**src/rtl/cordic_arbiter.sv**
```systemverilog
// Round-robin front end that shares one CORDIC vectoring pipeline between NREQ requesters.
// Tags ride a shift register that advances with the CORDIC enable; results leave through one output register.
module cordic_arbiter #(
    parameter int N    = 10,
    parameter int NREQ = 3,
    parameter int LAT  = 13,
    parameter int IDW  = 2
) (
    input  logic                   i_clk,
    input  logic                   i_rst_n,
    input  logic [NREQ-1:0]        i_req_valid,
    input  logic [NREQ*N-1:0]      i_req_x,
    input  logic [NREQ*N-1:0]      i_req_y,
    output logic [NREQ-1:0]        o_req_ready,
    output logic signed [N-1:0]    o_cordic_x,
    output logic signed [N-1:0]    o_cordic_y,
    output logic                   o_cordic_en,
    input  logic signed [8:0]      i_cordic_angle,
    output logic                   o_res_valid,
    output logic [IDW-1:0]         o_res_id,
    output logic signed [8:0]      o_res_angle,
    input  logic                   i_res_ready,
    output logic                   o_busy
);

    logic [LAT-1:0]     vld_q, vld_d;
    logic [IDW-1:0]     id_q [LAT];
    logic [IDW-1:0]     id_d [LAT];
    logic [IDW-1:0]     ptr_q, ptr_d;
    logic               res_valid_q, res_valid_d;
    logic [IDW-1:0]     res_id_q, res_id_d;
    logic signed [8:0]  res_angle_q, res_angle_d;

    logic               stall;
    logic               found;
    logic               grant;
    logic [IDW-1:0]     gnt_idx;
    logic [IDW-1:0]     sel;
    logic [IDW-1:0]     cand;
    logic [IDW:0]       sum;

    // Arbitration: first valid requester at or after the pointer, wrapping modulo NREQ.
    always_comb begin
        stall   = res_valid_q & ~i_res_ready & vld_q[LAT-1];
        found   = 1'b0;
        gnt_idx = '0;
        sum     = '0;
        cand    = '0;
        for (int i = 0; i < NREQ; i++) begin
            sum = {1'b0, ptr_q} + (IDW+1)'(i);
            if (sum >= (IDW+1)'(NREQ)) begin
                sum = sum - (IDW+1)'(NREQ);
            end
            cand = sum[IDW-1:0];
            if (!found && i_req_valid[cand]) begin
                found   = 1'b1;
                gnt_idx = cand;
            end
        end
        grant       = found & ~stall;
        sel         = grant ? gnt_idx : '0;
        o_req_ready = '0;
        if (grant) begin
            o_req_ready[gnt_idx] = 1'b1;
        end
        o_cordic_x = i_req_x[N-1:0];
        o_cordic_y = i_req_y[N-1:0];
        for (int k = 1; k < NREQ; k++) begin
            if (sel == IDW'(k)) begin
                o_cordic_x = i_req_x[k*N +: N];
                o_cordic_y = i_req_y[k*N +: N];
            end
        end
        o_cordic_en = ~stall;
    end

    // Tag pipe moves in lockstep with the CORDIC; the output register pops and pushes in one cycle.
    always_comb begin
        vld_d = vld_q;
        id_d  = id_q;
        ptr_d = ptr_q;
        if (!stall) begin
            vld_d   = {vld_q[LAT-2:0], grant};
            id_d[0] = gnt_idx;
            for (int k = 1; k < LAT; k++) begin
                id_d[k] = id_q[k-1];
            end
        end
        if (grant) begin
            ptr_d = (gnt_idx == IDW'(NREQ-1)) ? '0 : gnt_idx + 1'b1;
        end
        res_valid_d = res_valid_q;
        res_id_d    = res_id_q;
        res_angle_d = res_angle_q;
        if (!res_valid_q || i_res_ready) begin
            res_valid_d = vld_q[LAT-1];
            res_id_d    = id_q[LAT-1];
            res_angle_d = i_cordic_angle;
        end
    end

    always_ff @(posedge i_clk) begin
        id_q <= id_d;
        if (!i_rst_n) begin
            vld_q       <= '0;
            ptr_q       <= '0;
            res_valid_q <= 1'b0;
            res_id_q    <= '0;
            res_angle_q <= '0;
        end else begin
            vld_q       <= vld_d;
            ptr_q       <= ptr_d;
            res_valid_q <= res_valid_d;
            res_id_q    <= res_id_d;
            res_angle_q <= res_angle_d;
        end
    end

    assign o_res_valid = res_valid_q;
    assign o_res_id    = res_id_q;
    assign o_res_angle = res_angle_q;
    assign o_busy      = (|vld_q) | res_valid_q;

endmodule

```
**config.mk**
```make
export PLATFORM = asap7
export DESIGN_NAME = cordic_arbiter
export DESIGN_NICKNAME = d
export VERILOG_FILES = /design/src/rtl/cordic_arbiter.sv
export SDC_FILE = /design/constraint.sdc
export NUM_CORES = 1
export LEC_CHECK = 0
export BUFFER_PORTS_ARGS = -buffer_cell BUFx2_ASAP7_75t_R
export CORE_AREA = 1 1 8.7 14.6
export CORNER = TC
export CTS_CLUSTER_SIZE = 10
export DETAILED_ROUTE_END_ITERATION = 16
export DIE_AREA = 0 0 9.7 15.6
export PLACE_DENSITY_LB_ADDON = 0.3
export SLEW_MARGIN = 20
export SYNTH_ARGS = -nofsm -noshare
export SYNTH_HDL_FRONTEND = slang
export SYNTH_SLANG_ARGS = --single-unit
```
**constraint.sdc**
```tcl
# times in ps, capacitances in fF
create_clock -name i_clk -period 465 [get_ports i_clk]
set_input_delay 116.25 -clock i_clk [delete_from_list [all_inputs] [get_ports i_clk]]
set_output_delay 116.25 -clock i_clk [all_outputs]
set_load 10 [all_outputs]
```
==> results of run 1 <==
metrics by stage:
stage	hold WS, ps	area (µm²)	worst slack [ps]
after floorplan	50.7	45.3	51.5
after global placement	51.7	55.2	25.1
after detailed placement	51.8	55.2	24.1
after CTS	49.4	55.9	18.9
after global routing	51.5	55.9	7.18
final	49.1	55.9	17.7
layout by cell type (no fill, tap or decap), types with 2 or more instances in the layout:
cell	netlist	routed
BUFx3	5	6
DFFHQNx1	53	53
BUFx6f	1	7
BUFx2	27	112
AND5x1	21	21
BUFx4	0	5
AND4x1	3	3
OA31x2	20	20
AO21x1	4	4
AND3x1	21	21
OA21x2	30	30
AND2x2	2	2
NAND2x1	28	28
NOR2x1	3	3
INVx1	29	29
AO211x2	20	20
AOI21x1	21	21
OA211x2	22	22
routing by layer:
metal  GRT usage (%)  share of wire [%]  vias to the layer above
M4              1.57                6.5                       65
M5              4.05                7.2                        0
M2              15.7                 38                     1753
M3              15.7                 48                      199
M7                 0                  0                        -
M1                 -                  -                     1361
M6                 0                  0                        0
report_power, final:
group	switching (mW)	total, mW	internal (mW)	leakage (nW)
Combinational	0.0664	0.112	0.0454	33.5
Clock	0.0386	0.0643	0.0257	0.801
Sequential	0.00594	0.149	0.143	12.0
Total	0.111	0.325	0.214	46.3
cell families after synthesis:
logic type | Yosys count
AOI/OAI and AO/OA | 119
buffers and inverters | 64
DFF | 53
and+or+nand+nor | 83
worst paths after layout:
kind,endpoint,cells after the start
hold / removal,id_q[5]$_DFFE_PN_,1
setup / recovery,o_cordic_x[1],6
setup reg to reg,id_q[0]$_DFFE_PN_,5
hold reg to reg,id_q[5]$_DFFE_PN_,1
sequential cells by signal, summed over array words and instances, names as in the netlist:
signal and count:
o_res_id 2, vld_q 13, o_res_angle 9, ptr_q 2, o_res_valid 1, id_q 26
cell type report:
class | count | share of cell area [%]
clock buffer | 7 | 1.25
sequential | 53 | 27.7
timing repair buffer | 124 | 17.2
inverter | 30 | 2.40
tap | 100 | 5.22
multi-input combinational | 202 | 46.2
==> key figures, run 1 <==
Global routing
  • Global-route wire length before repair: 1.54 mm
  • Vias in the first global route: 3,324
  • Grt total ovfl: 0
  • Total track usage: 7.60%
  • Largest net degree at the start of global routing: 44

Floorplanning
  • Die area: 151 µm²
  • Initial Util: 43.7%
  • Io pins: 112
  • DIE HEIGHT: 15.6 µm
  • Die width: 9.70 µm
  • Row count: 50
  • Core Box Area: 104 µm²

Final layout
  • Non-Filler Instances: 516
  • Area delta synth->final: 23.4%
  • Ant diodes: 0
  • Layout Nets: 491
  • Post-layout util: 54.0%
  • Area occupied by multi-input gates: 25.8 µm²
  • FF+latch area: 15.5 µm²
  • Layout cell share with drive strength beyond 1: 55.3%
  • # fillers: 581

Clocking
  • Clock tree from TritonCTS: built
  • CTS buffer count: 5
  • Setup Fix Bufs, Post-CTS: 0
  • CTS Root Cell: BUFx4
  • Max Root-Sink Buffers: 2
  • CTS-repair resized insts: 0
  • Clk sinks: 53
  • H-tree depth: 2
  • # hold bufs at CTS: 0
  • Worst skew pair latency: 57 ps
  • Reg clk slew, reported paths: 26 ps

Setup path
  • Critical Path Max Stage Delay: 63 ps
  • Kind of critical path: flip-flop to primary output
  • CP Max Fanout: 21
  • Critical path buffer and inverter count: 3
  • Top delay family on crit path: buffers and inverters
  • Slowest CP cell: DFFHQNx1
  • Worst EP required: 349 ps
  • Crit path cell chain: INVx1 > OR3x1 > BUFx3 > AO211x2 > OA31x2 > BUFx2
  • R2r setup slk: 213 ps
  • Startpoint Class: flip-flop
  • CP Capture Type: primary output
  • CP arrival: 331 ps
  • Crit path from: ptr_q[1]$_SDFFE_PN0P_
  • Worst r2r src: o_res_valid$_SDFFE_PN0P_

Synth
  • FFs w/ async S/R, synth: 0%
  • Area contributors post-synth: DFFHQNx1 (34%), AO211x2 (10%), OA31x2 (9.7%), OA21x2 (6.8%), OA211x2 (5.7%)
  • Synth top cells by count: DFFHQNx1 (53), OA21x2 (30), INVx1 (29), NAND2x1 (28), BUFx2 (27)
  • Post-synthesis sequential area ratio: 34.1%
  • Synth warn: 1
  • Synth Cell Area: 45.3 µm²
  • Area leader, netlist: DFFHQNx1
  • #FFs+latches synth: 53
  • Synth top area share: 34.1%
  • Syn Area/Cell: 0.142 µm²
  • Syn nets: 394
  • Post-Syn Instances: 319
  • Main combinational cell family by area after synthesis: compound AO/OA/AOI/OAI gates
  • Most common cell in the netlist: DFFHQNx1
  • Post-synthesis simple-gate area fraction: 17.9%
  • Adder-cell share of the synthesized area: 0%
  • Post-synthesis compound-gate area fraction: 39.2%
  • Yosys cell types: 26
  • Main synth FF type: DFFHQNx1
  • Xor and xnor area share after synthesis: 0%

Drt
  • M3 wire length: 463 µm
  • DR WL/cell: 1.85 µm
  • DR iter-0 viols: 75
  • DR vias: 3,378
  • Via density: 6.55
  • M2 wire length: 360 µm
  • Drt pass-1 iters: 4
  • DRC Markers: 0
  • M4 WL: 62 µm
  • WL final: 956 µm
  • Antenna-violating nets left: 0

Timing
  • Pins over their slew limit: 0
  • Post-route clock period utilization: 96.2%
  • RSZ-0062 raised after global routing: no
  • Final hold viol count: 0
  • Worst setup skew after layout: 2.86 ps
  • Total Neg Setup Slack: 0 ps
  • Rel. slew slack: 60.3%
  • Actual slew at the worst max-slew pin: 127 ps
  • Fmax: 2240 MHz
  • Final setup fails: 0
  • Min cycle time layout: 447 ps

Place
  • Buffers on Ports: 111
  • Dpl cells: 509
  • Hpwl dp: 724 µm
  • GPL Wtd Cong: 0.576

Hold path
  • Hold path startpoint: id_q[7]$_DFFE_PN_
  • Type of the tightest min-delay check: flip-flop to flip-flop

Power
  • Max rail drop VDD: 1980 µV
  • Pleak: 46.3 nW
  • Total power: 325 µW
  • Pwr dens: 5810 mW/mm²

Run
  • Max_cap viols: 0

Status
  • Status: finished clean
No activity file was read; power rests on OpenSTA's default activity.
==> run 2, diff against run 1 <==
--- a/config.mk
+++ b/config.mk
@@ -6,11 +6,12 @@
 export NUM_CORES = 1
 export LEC_CHECK = 0
 export BUFFER_PORTS_ARGS = -buffer_cell BUFx2_ASAP7_75t_R
-export CORE_AREA = 1 1 8.7 14.6
+export CORE_AREA = 1 1 8.1 13.6
 export CORNER = TC
+export CTS_BUF_LIST = BUFx16f_ASAP7_75t_R
 export CTS_CLUSTER_SIZE = 10
 export DETAILED_ROUTE_END_ITERATION = 16
-export DIE_AREA = 0 0 9.7 15.6
+export DIE_AREA = 0 0 9.1 14.6
 export PLACE_DENSITY_LB_ADDON = 0.3
 export SLEW_MARGIN = 20
 export SYNTH_ARGS = -nofsm -noshare
==> constraint.sdc (replaced) <==
# times in ps, capacitances in fF
create_clock -name i_clk -period 500 [get_ports i_clk]
set_input_delay 125 -clock i_clk [delete_from_list [all_inputs] [get_ports i_clk]]
set_output_delay 125 -clock i_clk [all_outputs]
set_load 10 [all_outputs]
==> run 2 against run 1 <==
Net effect:
- clock power grew 80%
- critical path depth grew 3
- sequential share of layout area fell by 0.36 points
- register-to-register slack better by 12 ps
- wire length increased by 1.3%
- flip-flop and latch count did not move
- largest cell class unchanged
- highest routed layer unchanged
==> key figures, run 2 (synthesis gave the netlist of run 1 again) <==
Clocking
  • Clock tree from TritonCTS: built (unchanged)
  • Max Root-Sink Buffers: 2 (unchanged)
  • # hold bufs at CTS: 0 (unchanged)
  • Setup Fix Bufs, Post-CTS: 0 (unchanged)
  • Reg clk slew, reported paths: 12 ps (was 26 ps)
  • Clk sinks: 53 (unchanged)
  • CTS-repair resized insts: 0 (unchanged)
  • CTS Root Cell: BUFx16f (was BUFx4)
  • Worst skew pair latency: 41 ps (was 57 ps)
  • CTS buffer count: 5 (unchanged)
  • H-tree depth: 2 (unchanged)

Floorplanning
  • Die area: 133 µm² (was 151 µm²)
  • DIE HEIGHT: 14.6 µm (was 15.6 µm)
  • Die width: 9.10 µm (was 9.70 µm)
  • Io pins: 112 (unchanged)
  • Initial Util: 51.5% (was 43.7%)
  • Row count: 46 (was 50)
  • Core Box Area: 87.9 µm² (was 104 µm²)

Final layout
  • Non-Filler Instances: 509 (was 516)
  • Commonest non-fill, non-tap cell in the layout: BUFx2 (unchanged)
  • Max reg flops: 26 (unchanged)
  • Layout Nets: 491 (unchanged)
  • Layout cell share with drive strength beyond 1: 55.2% (was 55.3%)
  • Reg with most FFs: id_q (unchanged)
  • Commonest non-fill, non-tap cells in the layout: BUFx2 (111), DFFHQNx1 (53), INVx1 (30), OA21x2 (30), NAND2x1 (28) (was BUFx2 (112), DFFHQNx1 (53), OA21x2 (30))
  • Area delta synth->final: 25.0% (was 23.4%)
  • Ant diodes: 0 (unchanged)

Drt
  • Via density: 6.68 (was 6.55)
  • Drt pass-1 iters: 3 (was 4)
  • DR iter-0 viols: 80 (was 75)
  • DRC Markers: 0 (unchanged)
  • WL final: 968 µm (was 956 µm)
  • DR WL/cell: 1.90 µm (was 1.85 µm)
  • DR vias: 3,402 (was 3,378)
  • Antenna-violating nets left: 0 (unchanged)

Hold path
  • Type of the tightest min-delay check: flip-flop to flip-flop (unchanged)

Global routing
  • Largest net degree at the start of global routing: 44 (unchanged)
  • Vias in the first global route: 3,329 (was 3,324)
  • Total track usage: 8.81% (was 7.60%)
  • Grt total ovfl: 0 (unchanged)
  • Global-route wire length before repair: 1.50 mm (was 1.54 mm)

Setup path
  • Startpoint Class: input port (was flip-flop)
  • Worst EP required: 375 ps (was 349 ps)
  • CP Capture Type: primary output (unchanged)
  • CP Max Fanout: 20 (was 21)
  • Kind of critical path: input port to primary output (was flip-flop to primary output)
  • CP arrival: 346 ps (was 331 ps)

Status
  • Status: finished clean (unchanged)

Timing
  • Pins over their slew limit: 0 (unchanged)
  • Worst setup skew after layout: 2.13 ps (was 2.86 ps)
  • Fin Hold WS: 52.3 ps (was 49.1 ps)
  • Final hold viol count: 0 (unchanged)
  • Min cycle time layout: 471 ps
  • Final WS setup: 28.8 ps (was 17.7 ps)
  • Actual slew at the worst max-slew pin: 139 ps (was 127 ps)
  • Rel. slew slack: 56.6% (was 60.3%)
  • Fmax: 2120 MHz
  • Total Neg Setup Slack: 0 ps (unchanged)
  • Final setup fails: 0 (unchanged)
  • RSZ-0062 raised after global routing: no (unchanged)
  • Post-route clock period utilization: 94.2%

Run
  • Max_cap viols: 0 (unchanged)

Place
  • Dpl cells: 501 (was 509)
  • GPL Wtd Cong: 0.563 (was 0.576)
  • Post-place setup slack: 32.1 ps (was 24.1 ps)
  • Hpwl dp: 745 µm (was 724 µm)
  • Buffers on Ports: 111 (unchanged)

Power
  • Pwr dens: 6370 mW/mm² (was 5810 mW/mm²)
  • Pleak: 47.9 nW (was 46.3 nW)
  • Max rail drop VDD: 2360 µV (was 1980 µV)
[run 2: changes by cell type in the layout (fill, tap and decap cells not counted), moves of 2 or more]
cell,before,now
BUFx3,6,8
BUFx16f,0,5
BUFx6f,7,5
BUFx4,5,0
[run 2: final cells by class]
cell class                 instances  area [µm²]
clock buffer                       5        1.60
clock inverter                     3       0.175
multi-input combinational        202        25.8
tap                               92        2.68
fill                             489        31.3
timing repair buffer             124        9.52
inverter                          30        1.34
sequential                        53        15.5
[run 2: worst max-delay path, stage by stage]
cell and delay [ps]:
BUFx2 18, NOR2x2 11, AND2x4 23, INVx3 17, NAND2x2 18, BUFx6f 30
AO211x2 32, OA31x2 28, BUFx2 37
[run 2: layer usage]
metal | vias to the layer above | GRT usage [%] | wire length, µm
M2 | 1791 | 15.8 | 296
M1 | 1362 | - | -
M7 | - | 0 | 0
M6 | 0 | 0 | 0
M3 | 189 | 19.4 | 500
M5 | 0 | 4.56 | 67
M4 | 60 | 2.70 | 104
[run 2: path summary, 6_finish.rpt]
| check | startpoint | to | slack (ps) | depth (start not counted) |
|---|---|---|---|---|
| min reg2reg | id_q[5]$_DFFE_PN_ | id_q[3]$_DFFE_PN_ | 52 | 1 |
| min | id_q[5]$_DFFE_PN_ | id_q[3]$_DFFE_PN_ | 52 | 1 |
| max | i_res_ready | o_cordic_x[2] | 29 | 9 |
| max reg2reg | o_res_valid$_SDFFE_PN0P_ | vld_q[7]$_SDFFE_PN0N_ | 225 | 6 |
[run 2: stage by stage]
| step | cell area [µm²] | power [mW] | util (%) |
|---|---|---|---|
| after detailed placement | 54.8 | 0.247 | 62.4 |
| after CTS | 56.6 | 0.362 | 64.4 |
| after floorplan | 45.3 | 0.223 | - |
| after global routing | 56.6 | 0.368 | 64.4 |
| final | 56.6 | 0.360 | 64.4 |
| after global placement | 54.8 | 0.246 | 62.4 |
[run 2: power breakdown]
| group | internal, mW | switching, mW |
|---|---|---|
| registers | 0.135 | 0.00563 |
| clock network | 0.0708 | 0.0452 |
| logic | 0.0418 | 0.0619 |
